--- config.mk ---
export PLATFORM = asap7
export DESIGN_NAME = kbd_event_fifo
export DESIGN_NICKNAME = d
export VERILOG_FILES = /design/src/rtl/kbd_pkg.sv /design/src/rtl/kbd_event_fifo_scancode_to_ascii.sv /design/src/rtl/kbd_event_fifo.sv
export SDC_FILE = /design/constraint.sdc
export NUM_CORES = 1
export LEC_CHECK = 0
export BUFFER_PORTS_ARGS = -buffer_cell BUFx2_ASAP7_75t_R
export CELL_PAD_IN_SITES_DETAIL_PLACEMENT = 1
export CELL_PAD_IN_SITES_GLOBAL_PLACEMENT = 1
export CORE_MARGIN = 3
export CORE_UTILIZATION = 50
export CORNER = TC
export CTS_CLUSTER_SIZE = 14
export DETAILED_ROUTE_END_ITERATION = 7
export GPL_TIMING_DRIVEN = 0
export PLACE_DENSITY = 0.81
export SETUP_SLACK_MARGIN = 10.0
export SYNTH_ARGS = -nofsm -noshare
export SYNTH_HDL_FRONTEND = slang
export SYNTH_SLANG_ARGS = --single-unit
--- constraint.sdc ---
# times in ps, capacitances in fF
create_clock -name clk -period 560 [get_ports clk]
set_clock_uncertainty 5 [all_clocks]
set_input_delay 28 -clock clk [delete_from_list [all_inputs] [get_ports clk]]
set_output_delay 28 -clock clk [all_outputs]
set_load 5 [all_outputs]
--- src/rtl/kbd_pkg.sv ---
// kbd_pkg: shared constants and the FIFO entry layout for the keyboard event path.
//   - scancode constants for the modifier keys and PS/2 prefixes
//   - KBD_RESET_CODE: code the decoder presents out of reset
//   - kbd_event_t: 24-bit FIFO entry
package kbd_pkg;

    localparam int unsigned KEY_W   = 32;
    localparam int unsigned ASCII_W = 8;

    localparam logic [7:0] LSHIFT    = 8'h12;
    localparam logic [7:0] RSHIFT    = 8'h59;
    localparam logic [7:0] CTRL      = 8'h14;
    localparam logic [7:0] CAPS      = 8'h58;
    localparam logic [7:0] PREFIX_E0 = 8'hE0;
    localparam logic [7:0] PREFIX_F0 = 8'hF0;

    localparam logic [KEY_W-1:0] KBD_RESET_CODE = 32'h0000_001C;

    // FIFO entry, MSB first: [23] brk, [22] ext, [21] shift, [20] ctrl,
    // [19] caps, [18:16] zero, [15:8] scancode, [7:0] ascii
    typedef struct packed {
        logic               brk;
        logic               ext;
        logic               shift;
        logic               ctrl;
        logic               caps;
        logic [2:0]         rsvd;
        logic [7:0]         sc;
        logic [ASCII_W-1:0] ascii;
    } kbd_event_t;

endpackage

--- src/rtl/kbd_event_fifo_scancode_to_ascii.sv ---
// scancode_to_ascii: combinational set-2 scancode to ASCII translation.
// Built only when KBD_ASCII_EN is defined.
//   sc    in  8  scancode
//   ext   in  1  extended (E0) code; always translates to 00
//   shift in  1  either shift held
//   caps  in  1  caps-lock state
//   ascii out 8  translated character, 00 when unmapped
`ifdef KBD_ASCII_EN
module scancode_to_ascii
    import kbd_pkg::*;
(
    input  logic [7:0]         sc,
    input  logic               ext,
    input  logic               shift,
    input  logic               caps,
    output logic [ASCII_W-1:0] ascii
);

    logic [7:0] base;
    logic       is_alpha;
    logic       is_digit;

    // Shifted glyphs on the number row
    function automatic logic [7:0] shift_digit(input logic [7:0] d);
        logic [7:0] r;
        case (d)
            8'h30:   r = 8'h29; // 0 -> )
            8'h31:   r = 8'h21; // 1 -> !
            8'h32:   r = 8'h40; // 2 -> @
            8'h33:   r = 8'h23; // 3 -> #
            8'h34:   r = 8'h24; // 4 -> $
            8'h35:   r = 8'h25; // 5 -> %
            8'h36:   r = 8'h5E; // 6 -> ^
            8'h37:   r = 8'h26; // 7 -> &
            8'h38:   r = 8'h2A; // 8 -> *
            8'h39:   r = 8'h28; // 9 -> (
            default: r = 8'h00;
        endcase
        return r;
    endfunction

    // Unshifted character lookup
    always_comb begin
        base     = 8'h00;
        is_alpha = 1'b0;
        is_digit = 1'b0;
        case (sc)
            8'h1C: begin base = 8'h61; is_alpha = 1'b1; end
            8'h32: begin base = 8'h62; is_alpha = 1'b1; end
            8'h21: begin base = 8'h63; is_alpha = 1'b1; end
            8'h23: begin base = 8'h64; is_alpha = 1'b1; end
            8'h24: begin base = 8'h65; is_alpha = 1'b1; end
            8'h2B: begin base = 8'h66; is_alpha = 1'b1; end
            8'h34: begin base = 8'h67; is_alpha = 1'b1; end
            8'h33: begin base = 8'h68; is_alpha = 1'b1; end
            8'h43: begin base = 8'h69; is_alpha = 1'b1; end
            8'h3B: begin base = 8'h6A; is_alpha = 1'b1; end
            8'h42: begin base = 8'h6B; is_alpha = 1'b1; end
            8'h4B: begin base = 8'h6C; is_alpha = 1'b1; end
            8'h3A: begin base = 8'h6D; is_alpha = 1'b1; end
            8'h31: begin base = 8'h6E; is_alpha = 1'b1; end
            8'h44: begin base = 8'h6F; is_alpha = 1'b1; end
            8'h4D: begin base = 8'h70; is_alpha = 1'b1; end
            8'h15: begin base = 8'h71; is_alpha = 1'b1; end
            8'h2D: begin base = 8'h72; is_alpha = 1'b1; end
            8'h1B: begin base = 8'h73; is_alpha = 1'b1; end
            8'h2C: begin base = 8'h74; is_alpha = 1'b1; end
            8'h3C: begin base = 8'h75; is_alpha = 1'b1; end
            8'h2A: begin base = 8'h76; is_alpha = 1'b1; end
            8'h1D: begin base = 8'h77; is_alpha = 1'b1; end
            8'h22: begin base = 8'h78; is_alpha = 1'b1; end
            8'h35: begin base = 8'h79; is_alpha = 1'b1; end
            8'h1A: begin base = 8'h7A; is_alpha = 1'b1; end
            8'h45: begin base = 8'h30; is_digit = 1'b1; end
            8'h16: begin base = 8'h31; is_digit = 1'b1; end
            8'h1E: begin base = 8'h32; is_digit = 1'b1; end
            8'h26: begin base = 8'h33; is_digit = 1'b1; end
            8'h25: begin base = 8'h34; is_digit = 1'b1; end
            8'h2E: begin base = 8'h35; is_digit = 1'b1; end
            8'h36: begin base = 8'h36; is_digit = 1'b1; end
            8'h3D: begin base = 8'h37; is_digit = 1'b1; end
            8'h3E: begin base = 8'h38; is_digit = 1'b1; end
            8'h46: begin base = 8'h39; is_digit = 1'b1; end
            8'h29: base = 8'h20;
            8'h5A: base = 8'h0D;
            8'h66: base = 8'h08;
            default: base = 8'h00;
        endcase
    end

    // Apply modifiers; letters honour caps, digits only shift
    always_comb begin
        ascii = 8'h00;
        if (ext) begin
            ascii = 8'h00;
        end else if (is_alpha) begin
            ascii = (shift ^ caps) ? (base - 8'h20) : base;
        end else if (is_digit) begin
            ascii = shift ? shift_digit(base) : base;
        end else begin
            ascii = base;
        end
    end

endmodule
`endif

--- src/rtl/kbd_event_fifo.sv ---
// kbd_event_fifo: turns PS/2 decoder code changes into make/break events,
// tracks Shift/Ctrl/CapsLock and buffers events in a show-ahead FIFO.
// Optional macro KBD_ASCII_EN builds scancode_to_ascii; otherwise ascii = 00.
//   clk      in   1  system clock
//   clrn     in   1  synchronous active-low reset
//   cur_key  in  32  decoder code (0 = prefix in progress)
//   rd_en    in   1  pop head entry
//   ovf_clr  in   1  clear sticky overflow
//   rd_data  out 24  head entry (kbd_event_t layout), valid while !empty
//   empty    out  1  FIFO empty
//   full     out  1  FIFO full
//   count    out  clog2(DEPTH)+1  occupancy
//   overflow out  1  sticky, set when an event is dropped
module kbd_event_fifo
    import kbd_pkg::*;
#(
    parameter int unsigned DEPTH = 16
) (
    input  logic                     clk,
    input  logic                     clrn,
    input  logic [31:0]              cur_key,
    input  logic                     rd_en,
    input  logic                     ovf_clr,
    output logic [23:0]              rd_data,
    output logic                     empty,
    output logic                     full,
    output logic [$clog2(DEPTH):0]   count,
    output logic                     overflow
);

    localparam int unsigned AW = $clog2(DEPTH);
    localparam int unsigned CW = AW + 1;

    logic [KEY_W-1:0] key_q, key_d;
    logic [KEY_W-1:0] last_q, last_d;
    logic             lshift_q, lshift_d;
    logic             rshift_q, rshift_d;
    logic             ctrl_q, ctrl_d;
    logic             caps_q, caps_d;
    logic [AW-1:0]    wr_ptr_q, wr_ptr_d;
    logic [AW-1:0]    rd_ptr_q, rd_ptr_d;
    logic [CW-1:0]    count_q, count_d;
    logic             ovf_q, ovf_d;

    kbd_event_t       mem_q [DEPTH];

    logic             evt;
    logic             brk;
    logic             ext;
    logic [7:0]       sc;
    logic             push;
    logic             pop;
    logic             drop;
    logic [7:0]       ascii_c;
    kbd_event_t       entry;

    assign empty    = (count_q == '0);
    assign full     = (count_q == CW'(DEPTH));
    assign count    = count_q;
    assign overflow = ovf_q;
    assign rd_data  = mem_q[rd_ptr_q];

    // Event decode from the registered code
    always_comb begin
        evt = (key_q != '0) && (key_q != last_q);
        brk = (key_q[15:8] == PREFIX_F0);
        ext = (key_q[15:8] == PREFIX_E0) || (key_q[23:16] == PREFIX_E0);
        sc  = key_q[7:0];
    end

`ifdef KBD_ASCII_EN
    // Translation uses post-update modifiers so breaks match their makes
    scancode_to_ascii u_ascii (
        .sc    (sc),
        .ext   (ext),
        .shift (lshift_d | rshift_d),
        .caps  (caps_d),
        .ascii (ascii_c)
    );
`else
    assign ascii_c = 8'h00;
`endif

    // Next-state: modifiers, entry, FIFO pointers and flags
    always_comb begin
        key_d    = cur_key;
        last_d   = last_q;
        lshift_d = lshift_q;
        rshift_d = rshift_q;
        ctrl_d   = ctrl_q;
        caps_d   = caps_q;
        wr_ptr_d = wr_ptr_q;
        rd_ptr_d = rd_ptr_q;
        count_d  = count_q;
        ovf_d    = ovf_q;

        if (evt) begin
            last_d = key_q;
            if (!ext && sc == LSHIFT) lshift_d = !brk;
            if (!ext && sc == RSHIFT) rshift_d = !brk;
            if (sc == CTRL)           ctrl_d   = !brk;
            if (!ext && sc == CAPS && !brk) caps_d = !caps_q;
        end

        entry.brk   = brk;
        entry.ext   = ext;
        entry.shift = lshift_d | rshift_d;
        entry.ctrl  = ctrl_d;
        entry.caps  = caps_d;
        entry.rsvd  = 3'b000;
        entry.sc    = sc;
        entry.ascii = ascii_c;

        // When full, a same-cycle pop frees the slot being written
        pop  = rd_en && !empty;
        push = evt && (!full || rd_en);
        drop = evt && !push;

        if (push) wr_ptr_d = wr_ptr_q + AW'(1);
        if (pop)  rd_ptr_d = rd_ptr_q + AW'(1);

        if (push && !pop) begin
            count_d = count_q + CW'(1);
        end else if (pop && !push) begin
            count_d = count_q - CW'(1);
        end

        // A drop wins over a clear in the same cycle
        if (drop) begin
            ovf_d = 1'b1;
        end else if (ovf_clr) begin
            ovf_d = 1'b0;
        end
    end

    // State registers
    always_ff @(posedge clk) begin
        if (!clrn) begin
            key_q    <= '0;
            last_q   <= KBD_RESET_CODE;
            lshift_q <= 1'b0;
            rshift_q <= 1'b0;
            ctrl_q   <= 1'b0;
            caps_q   <= 1'b0;
            wr_ptr_q <= '0;
            rd_ptr_q <= '0;
            count_q  <= '0;
            ovf_q    <= 1'b0;
        end else begin
            key_q    <= key_d;
            last_q   <= last_d;
            lshift_q <= lshift_d;
            rshift_q <= rshift_d;
            ctrl_q   <= ctrl_d;
            caps_q   <= caps_d;
            wr_ptr_q <= wr_ptr_d;
            rd_ptr_q <= rd_ptr_d;
            count_q  <= count_d;
            ovf_q    <= ovf_d;
        end
    end

    // Storage; contents need no reset since count gates validity
    always_ff @(posedge clk) begin
        if (clrn && push) begin
            mem_q[wr_ptr_q] <= entry;
        end
    end

endmodule

==> results.ini, run 1 <==
[run_status]
status = completed

[yosys]
synth-compound-area-share = 0.209
synth_top_area_share = 0.421
synth_xor_area_frac = 0.0307
ys_warn_count = 1
synth_area_um2 = 204
avgSynthCellArea_um2 = 0.129
yosysSeqAreaShare = 0.421
yosysUniqueCellTypes = 36
synthSimpleGateAreaFrac = 0.250
ys_ff_latch = 294
synth_area_leaders = DFFHQNx1 42%, NAND2x1 10%, OA21x2 7.1%
synth_comb_area_leader = simple AND/OR/NAND/NOR gates
yosysTopAreaCell = DFFHQNx1
synth_fa_ha_area_frac = 0.00165
syn_inst = 1583

[final_layout]
area_delta_synth_final_pct = 14.0
num-fill-cells = 2948
final_cell_area_um2 = 232
post-route-util = 0.585
num-nets-final = 1865
antenna_cells = 0
drive_gt1_frac = 0.451

[setup_path]
cpMostUsedCell = AND4x1
cp_top_family = simple AND/OR/NAND/NOR gates
crit_chain = AND5x1 -> AND4x1 -> AND4x2 -> NAND2x2 -> AND4x1 -> MAJx2 -> INVx1 -> FAx1 -> OA211x2 -> AOI21x1 -> XNOR2x2 -> AND2x2
required_ps = 651
worstSetupStartpointType = flop
end_kind = flop
path_class = flop to flop
max_stage_delay_ps = 75
rr_worst_depth = 12
path_depth = 12
arrival_ps = 566
crit_path_top_delay_cell = DFFHQNx1
path_buf_inv = 1
cp_max_fo = 5

[sta]
period_needed_ps = 476
fmax_ghz = 2.10
finalHoldViolations = 0
slew_headroom = 0.649
period_share = 0.850
tns_ps = 0
tightest_slew_ps = 112
rsz0062_at_grt = false
setup_viol = 0
drv_slew = 0

[placement]
place_hpwl_mm = 3.92
postPlaceCellArea_um2 = 213
numPortBuffers = 56
gp_congestion = 0.596

[pwr]
vdd_drop_max_uv = 2710
powerDensity_nw_per_um2 = 8400
p_leak_uw = 0.230

[route]
avgViaCountPerCell = 7.88
wl_mm = 6.29
ant_nets = 0
drt_iter0_markers = 318
vias = 15800
dr.pass1.iters = 4
wl_per_cell_um = 3.15
drcViolationCount = 0

[cts]
cts_made_buffers = 37
hold_buffers = 135
cts_resized = 0
path_clk_slew_ps = 17
cts_setup_buffers = 0
clk_latency_ps = 106
cts.sinks = 294
clk_root_buffer_cell = BUFx4
cts_max_level = 2
clock_path_buffers = 3
cts_tree = built

[min_path]
min_path_type = input port to flop
hold_depth = 5

[floorplanning]
rows = 73
die-area_um2 = 686
core_um2 = 397
initial_core_util = 0.513
die_w_um = 26.2
ios = 68
fp.dieH_um = 26.2

[grt]
grt_max_degree = 12
grt_pass1_wl_mm = 8.81
grt_pass1_vias = 14200
grtUsageTotal = 0.105
overflow = 0

[run]
maxCapViolCount = 0

## sequential cells by signal, indices dropped and copies added, names as in the netlist, 4 cells and up, named ones only
name      flops
count         5
key_q        32
last_q       32
mem_q       208
rd_ptr_q      4
wr_ptr_q      4
## worst register-to-register path: cells and delay by family (launching register included)
family	cells	stage delay [ps]
buffers and inverters	1	15
AOI/OAI and AO/OA	2	61
and+or+nand+nor	6	213
xor gates and xnor gates	1	37
DFF	1	75
adders and majority gates	2	62
## layer usage
| layer | global-route usage | vias to the layer above | wire (µm) |
|---|---|---|---|
| M3 | 0.229 | 981 | 3270 |
| M1 | - | 5704 | - |
| M2 | 0.223 | 8943 | 2240 |
| M4 | 0.0304 | 138 | 607 |
| M5 | 0.0222 | 0 | 176 |
| M6 | 0 | 0 | 0 |
| M7 | 0 | - | 0 |
## metrics by stage
stage / setup WS, ps / hold slack [ps] / instances / power [µW]
5_1_grt: 75.8 / -0.667 / 2000 / 1990
6_report: 84.2 / 6.03 / 2000 / 1950
2_1_floorplan: 136 / 29.0 / 1593 / 1270
3_5_place_dp: 106 / 45.9 / 1795 / 1390
3_3_place_gp: 110 / 45.7 / 1795 / 1380
4_1_cts: 96.8 / 0.0924 / 1995 / 1930
## synthesized netlist by cell type
cell and number:
FAx1 1, BUFx3 24, DFFHQNx1 294, INVx1 152, OA211x2 121, XNOR2x2 37, TIELOx1 1, OR4x2 2
NOR2x1 36, AOI21x1 39, OR3x1 69, AND2x2 115, AND5x1 7, XOR2x2 2, OAI21x1 9, NAND2x1 234
OR2x2 19, NAND3x2 2, OR5x1 2, AO22x2 1, NAND2x2 2, NOR2x2 2, NOR3x1 5, OR4x1 8
AO21x2 1, MAJx2 1, AND4x2 1, OAI22x1 3, OA21x2 141, AND3x1 36, BUFx12f 1, BUFx2 87
AND4x1 22, AO32x1 1, AO21x1 88, BUFx6f 17
## worst paths after layout
kind                          start                     end  slack [ps]
min                            clrn  last_q[4]$_SDFFE_PN1P_           6
max reg2reg    key_q[12]$_SDFF_PN0_   count[3]$_SDFFE_PN0P_          84
max            key_q[12]$_SDFF_PN0_   count[3]$_SDFFE_PN0P_          84
min reg2reg  mem_q[10][3]$_DFFE_PP_  mem_q[10][3]$_DFFE_PP_          47
## where the power goes
group          switching (µW)  internal (µW)
combinational             305            295
clock                     240            310
sequential               54.7            746
## final cells by class
type                    count  area [µm²]  area share
flip-flops and latches    294        85.7       0.369
clock inverters             1      0.0729    0.000314
plain buffers             129        11.2      0.0482
tie cells                  11       0.481     0.00207
well taps                 146        4.26      0.0183
multi-input cells        1007         100       0.431
inverters                 152        6.65      0.0286
repair buffers            196        14.3      0.0615
clock buffers              64        9.37      0.0404
## cells in the final DEF, fill, tap and decap left out, types with 19 or more instances in the layout
master    count
AND2x2      115
AND3x1       36
AND4x1       22
AO21x1       88
AOI21x1      39
BUFx2       299
BUFx3        24
BUFx8        32
DFFHQNx1    294
INVx1       152
NAND2x1     234
NOR2x1       36
OA211x2     121
OA21x2      141
OR2x2        19
OR3x1        69
XNOR2x2      37
## kinds of logic (layout without fill, tap and decap cells)
family          after synthesis  in the layout
xor+xnor                     39             39
fa+ha+maj                     2              2
flops                       294            294
compound gates              404            404
buf+inv                     281            542
other cells                   1             11
simple gates                562            562
(Power assumes the default switching activity.)
==> run 2, diff against run 1 <==
--- a/config.mk
+++ b/config.mk
@@ -9,12 +9,12 @@
 export CELL_PAD_IN_SITES_DETAIL_PLACEMENT = 1
 export CELL_PAD_IN_SITES_GLOBAL_PLACEMENT = 1
 export CORE_MARGIN = 3
-export CORE_UTILIZATION = 50
+export CORE_UTILIZATION = 45
 export CORNER = TC
 export CTS_CLUSTER_SIZE = 14
 export DETAILED_ROUTE_END_ITERATION = 7
 export GPL_TIMING_DRIVEN = 0
-export PLACE_DENSITY = 0.81
+export PLACE_DENSITY = 0.77
 export SETUP_SLACK_MARGIN = 10.0
 export SYNTH_ARGS = -nofsm -noshare
 export SYNTH_HDL_FRONTEND = slang
==> constraint.sdc (replaced) <==
# times in ps, capacitances in fF
create_clock -name clk -period 416 [get_ports clk]
set_clock_uncertainty 5 [all_clocks]
set_input_delay 20.8 -clock clk [delete_from_list [all_inputs] [get_ports clk]]
set_output_delay 20.8 -clock clk [all_outputs]
set_load 5 [all_outputs]
==> results.ini, run 2 (same netlist as run 1, synthesis figures left out) <==
[run_status]
status = complete, but fails checks
violations = setup timing

[final_layout]
antenna_cells = 0
top_regs = mem_q (208), key_q (32), last_q (32)
mostFrequentLayoutCells = 289 x DFFHQNx1, 280 x BUFx2, 220 x NAND2x1
drive_gt1_frac = 0.494
mostFrequentLayoutCell = DFFHQNx1
final_cell_area_um2 = 248
num-fill-cells = 3096
top_register = mem_q
area_delta_synth_final_pct = 21.9
num-nets-final = 1953
largest_reg_flops = 208

[pwr]
p_sw_uw = 848
powerDensity_nw_per_um2 = 11300
p_seq_frac = 0.387
p_int_uw = 1950
p_leak_uw = 0.262
combPwrFrac = 0.339
power_frac_clock = 0.275
power_uw = 2790
vdd_drop_max_uv = 4740
netSwitchingFraction = 0.304

[run]
maxCapViolCount = 0

[sta]
finalHoldViolations = 0
worst_slack_ps = -27.1
fmax_ghz = 2.26
rsz0062_at_grt = true
period_share = 1.07
slew_headroom = 0.660
setup_viol = 59
tightest_slew_ps = 109
drv_slew = 0
period_needed_ps = 443

[setup_path]
cp-startpoint = key_q[11]$_SDFF_PN0_
rrSetupSlack_ps = -27
required_ps = 506
worstSetupStartpointType = flop
r2r_end = count[3]$_SDFFE_PN0P_
path_class = flop to flop
cp_max_fo = 4
rr_worst_depth = 12
end_kind = flop
arrival_ps = 533
r2r_start = key_q[11]$_SDFF_PN0_

[floorplanning]
rows = 77
core_um2 = 441
die-area_um2 = 744
fp.dieH_um = 27.3
initial_core_util = 0.462
die_w_um = 27.3
ios = 68

[cts]
cts_tree = built
clock_path_buffers = 3
cts_made_buffers = 38
cts.sinks = 294
path_clk_slew_ps = 18
clk_root_buffer_cell = BUFx4
cts_max_level = 2
clk_latency_ps = 106

[placement]
gp_congestion = 0.585
postPlaceCellArea_um2 = 213
place_hpwl_mm = 4.00
numPortBuffers = 56
pre_cts_slack_ps = -15.6

[min_path]
hold_end = overflow$_SDFFE_PN0P_
hold_depth = 7
min_path_type = input port to flop
hp-start = ovf_clr

[route]
dr.pass1.iters = 4
drt_iter0_markers = 266
ant_nets = 0
drcViolationCount = 0
wl_mm = 6.57
wl_per_cell_um = 3.13
vias = 16200
avgViaCountPerCell = 7.69

[grt]
overflow = 0
grt_pass1_wl_mm = 9.02
grtUsageTotal = 0.0986
grtUsagem4 = 0.0301
top_usage_layer = M3
grt_use_m3 = 0.217
grt_pass1_vias = 14800
grt_max_degree = 13
grtUsagem2 = 0.206

-- run 2: layout make-up --
class	count	area (µm²)	area share
clock buffer	65	9.72	0.0392
timing repair buffer	284	23.1	0.0928
tap	154	4.49	0.0181
clock inverter	5	0.365	0.00147
tie	11	0.481	0.00194
buffer	128	15.5	0.0626
inverter	152	6.81	0.0274
sequential	294	85.8	0.346
multi-input combinational	1007	102	0.411
-- run 2: worst max-delay path by stage --
| stage | endpoint | slack, ps | depth (start not counted) |
|---|---|---|---|
| floorplan | count[3]$_SDFFE_PN0P_ | 10 | 12 |
| global placement | count[3]$_SDFFE_PN0P_ | -15 | 12 |
| detailed placement | count[3]$_SDFFE_PN0P_ | -16 | 12 |
| CTS | count[3]$_SDFFE_PN0P_ | -11 | 12 |
| global route | count[3]$_SDFFE_PN0P_ | -32 | 12 |
| finish | count[3]$_SDFFE_PN0P_ | -27 | 12 |
-- run 2: worst max-delay path: stages (launching register included) --
cell,delay (ps)
DFFHQNx1,66
AND5x1,52
AND4x1,35
AND4x2,42
NAND2x2,16
AND4x2,27
MAJx2,30
INVx2,11
FAx1,23
OA211x2,48
AOI21x1,17
XNOR2x2,38
AND2x4,19
-- run 2: timing repair --
item | 4_1_cts | 5_1_grt
setup buffers | 14 | 30
resized for setup | 67 | 142
endpoints found under the hold margin | 42 | 0
hold buffers | 169 | 0
setup endpoints to repair | 64 | 109
pin swaps | 14 | 56
gates cloned | 1 | 14
-- run 2: metal layers --
layer  wire length (µm)  vias to the layer above
M1                    -                     5881
M6                    0                        0
M3                 3400                      925
M4                  649                      137
M7                    0                        -
M5                  185                        0
M2                 2340                     9213
-- run 2: power groups by stage --
stage / combinational, µW / sequential (µW) / clock (µW)
final: 946 / 1080 / 767
after global routing: 977 / 1080 / 794
after CTS: 839 / 1080 / 761
after detailed placement: 768 / 1100 / 0
after global placement: 762 / 1100 / 0
after floorplan: 622 / 1090 / 0
-- run 2: through the flow --
step | hold WS [ps] | utilization | cells | TNS (ps)
global route | 5.22 | 0.563 | 2100 | -793
floorplan | 21.8 | - | 1593 | 0
detailed placement | 38.7 | 0.482 | 1803 | -25.8
CTS | 0.653 | 0.540 | 2057 | -94.2
finish | 11.3 | 0.563 | 2100 | -447
global placement | 38.5 | 0.482 | 1803 | -21.1
==> run 3, diff against run 2 <==
--- a/config.mk
+++ b/config.mk
@@ -5,14 +5,14 @@
 export SDC_FILE = /design/constraint.sdc
 export NUM_CORES = 1
 export LEC_CHECK = 0
-export BUFFER_PORTS_ARGS = -buffer_cell BUFx2_ASAP7_75t_R
 export CELL_PAD_IN_SITES_DETAIL_PLACEMENT = 1
 export CELL_PAD_IN_SITES_GLOBAL_PLACEMENT = 1
 export CORE_MARGIN = 3
-export CORE_UTILIZATION = 45
+export CORE_UTILIZATION = 46
 export CORNER = TC
 export CTS_CLUSTER_SIZE = 14
 export DETAILED_ROUTE_END_ITERATION = 7
+export DONT_BUFFER_PORTS = 1
 export GPL_TIMING_DRIVEN = 0
 export PLACE_DENSITY = 0.77
 export SETUP_SLACK_MARGIN = 10.0
==> results.ini, run 3 (same netlist as run 1, synthesis figures left out) <==
[final_layout]
top_register = mem_q
top_regs = mem_q (208), key_q (32), last_q (32)
num-nets-final = 1949
area_delta_synth_final_pct = 21.0
final_cell_count_no_fill = 2094
regArea_um2 = 85.8
antenna_cells = 0
mostFrequentLayoutCells = 291 x DFFHQNx1, 276 x BUFx2, 229 x NAND2x1
largest_reg_flops = 208
multi_input_area_um2 = 102
drive_gt1_frac = 0.495
mostFrequentLayoutCell = DFFHQNx1
post-route-util = 0.564
num-fill-cells = 3029

[sta]
period_needed_ps = 451
slew_headroom = 0.618
tightest_slew_ps = 122
period_share = 1.08
drv_slew = 0
finalHoldViolations = 0
worst_slack_ps = -35.2
fmax_ghz = 2.22
fin_hold_ws_ps = 11.9
rsz0062_at_grt = true
setup_viol = 15

[floorplanning]
die-area_um2 = 731
initial_core_util = 0.467
die_w_um = 27.0
core_um2 = 437
rows = 77
ios = 68
fp.dieH_um = 27.0

[route]
avgViaCountPerCell = 7.75
wl_per_cell_um = 3.18
wl_mm = 6.65
dr.pass1.iters = 4
vias = 16200
drcViolationCount = 0
drt_iter0_markers = 363
ant_nets = 0

[cts]
cts_tree = built
path_clk_slew_ps = 16
clock_path_buffers = 3
clk_latency_ps = 101
clk_root_buffer_cell = BUFx4
cts_made_buffers = 37
cts_max_level = 2
cts.sinks = 294

[grt]
grt_pass1_wl_mm = 8.92
grtUsageTotal = 0.0990
grt_pass1_vias = 14400
overflow = 0
grt_max_degree = 12

[min_path]
hp-start = rd_en
min_path_type = input port to flop

[placement]
pre_cts_slack_ps = -19.4
gp_congestion = 0.579
numPortBuffers = 0
dp_cells = 1747
place_hpwl_mm = 3.95

[run_status]
violations = setup timing
status = complete, but fails checks

[pwr]
power_uw = 2750
p_leak_uw = 0.259
powerDensity_nw_per_um2 = 11200
vdd_drop_max_uv = 4340

[setup_path]
r2r_start = key_q[10]$_SDFF_PN0_
path_class = flop to flop
worstSetupStartpointType = flop
required_ps = 504
path_buf_inv = 2
max_stage_delay_ps = 63
cp_top_family = simple AND/OR/NAND/NOR gates
crit_path_top_delay_cell = DFFHQNx1
end_kind = flop
cp_max_fo = 4
arrival_ps = 540
crit_chain = BUFx3 -> XNOR2x2 -> AND4x1 -> AND4x2 -> NAND3x2 -> AND4x2 -> MAJx2 -> INVx2 -> FAx1 -> OA211x2 -> AOI21x1 -> XNOR2x2 -> AND2x2
cp-startpoint = key_q[10]$_SDFF_PN0_

[run]
maxCapViolCount = 0

-- run 3: changes by cell type in the layout (fill, tap and decap cells not counted), moves of 5 or more --
cell,before,now
AND2x4,5,0
AO21x1,87,74
BUFx4f,18,23
NAND2x2,16,7
AND2x2,110,115
AO21x2,2,15
BUFx6f,48,43
NAND2x1,220,229
-- run 3: power breakdown --
part	internal, µW	switching (µW)	leakage (µW)	total (µW)
Sequential	1000	75.4	0.0652	1080
Clock	429	319	0.0128	748
Combinational	486	436	0.181	922
Total	1920	830	0.259	2750
-- run 3: worst register-to-register path, stage delays in order, from the launching register on --
cell	delay, ps
DFFHQNx1	63
BUFx3	26
XNOR2x2	30
AND4x1	30
AND4x2	44
NAND3x2	18
AND4x2	28
MAJx2	32
INVx2	12
FAx1	28
OA211x2	56
AOI21x1	18
XNOR2x2	38
AND2x2	19
-- run 3: layer usage --
layer / up-vias / wire, µm / global-route usage / part of all wire
M3: 1026 / 3450 / 0.221 / 0.52
M2: 9160 / 2330 / 0.208 / 0.35
M4: 168 / 644 / 0.0251 / 0.097
M6: 2 / 0 / 0 / 0
M5: 4 / 220 / 0.0208 / 0.033
M1: 5870 / - / - / -
M7: - / 1 / 0 / 0.00015
-- run 3: stage by stage --
step | instance area (µm²) | TNS (ps)
detailed placement | 209 | -30.5
global placement | 209 | -30.1
finish | 246 | -65.6
global route | 246 | -309
floorplan | 204 | 0
CTS | 236 | -10.7
-- run 3: what timing repair did --
item / in CTS / in global routing
pin swaps: 4 / 43
endpoints found under the hold margin: 61 / 0
hold buffers: 206 / 0
endpoints found under the setup margin: 44 / 88
gates cloned: 0 / 14
resized for setup: 47 / 125
setup buffers: 13 / 48
-- run 3: area by class of cell --
class | instances | share of cell area
buffer | 128 | 0.0587
clock buffer | 66 | 0.0393
clock inverter | 1 | 0.000296
inverter | 152 | 0.0279
multi-input combinational | 1007 | 0.412
sequential | 294 | 0.348
tap | 154 | 0.0182
tie | 11 | 0.00195
timing repair buffer | 281 | 0.0936
-- run 3: path summary, 6_finish.rpt --
path,to,slack [ps],cells after the start
max,count[3]$_SDFFE_PN0P_,-35,13
min,flop,12,5
max reg2reg,count[3]$_SDFFE_PN0P_,-35,13
min reg2reg,mem_q[10][3]$_DFFE_PP_,47,1
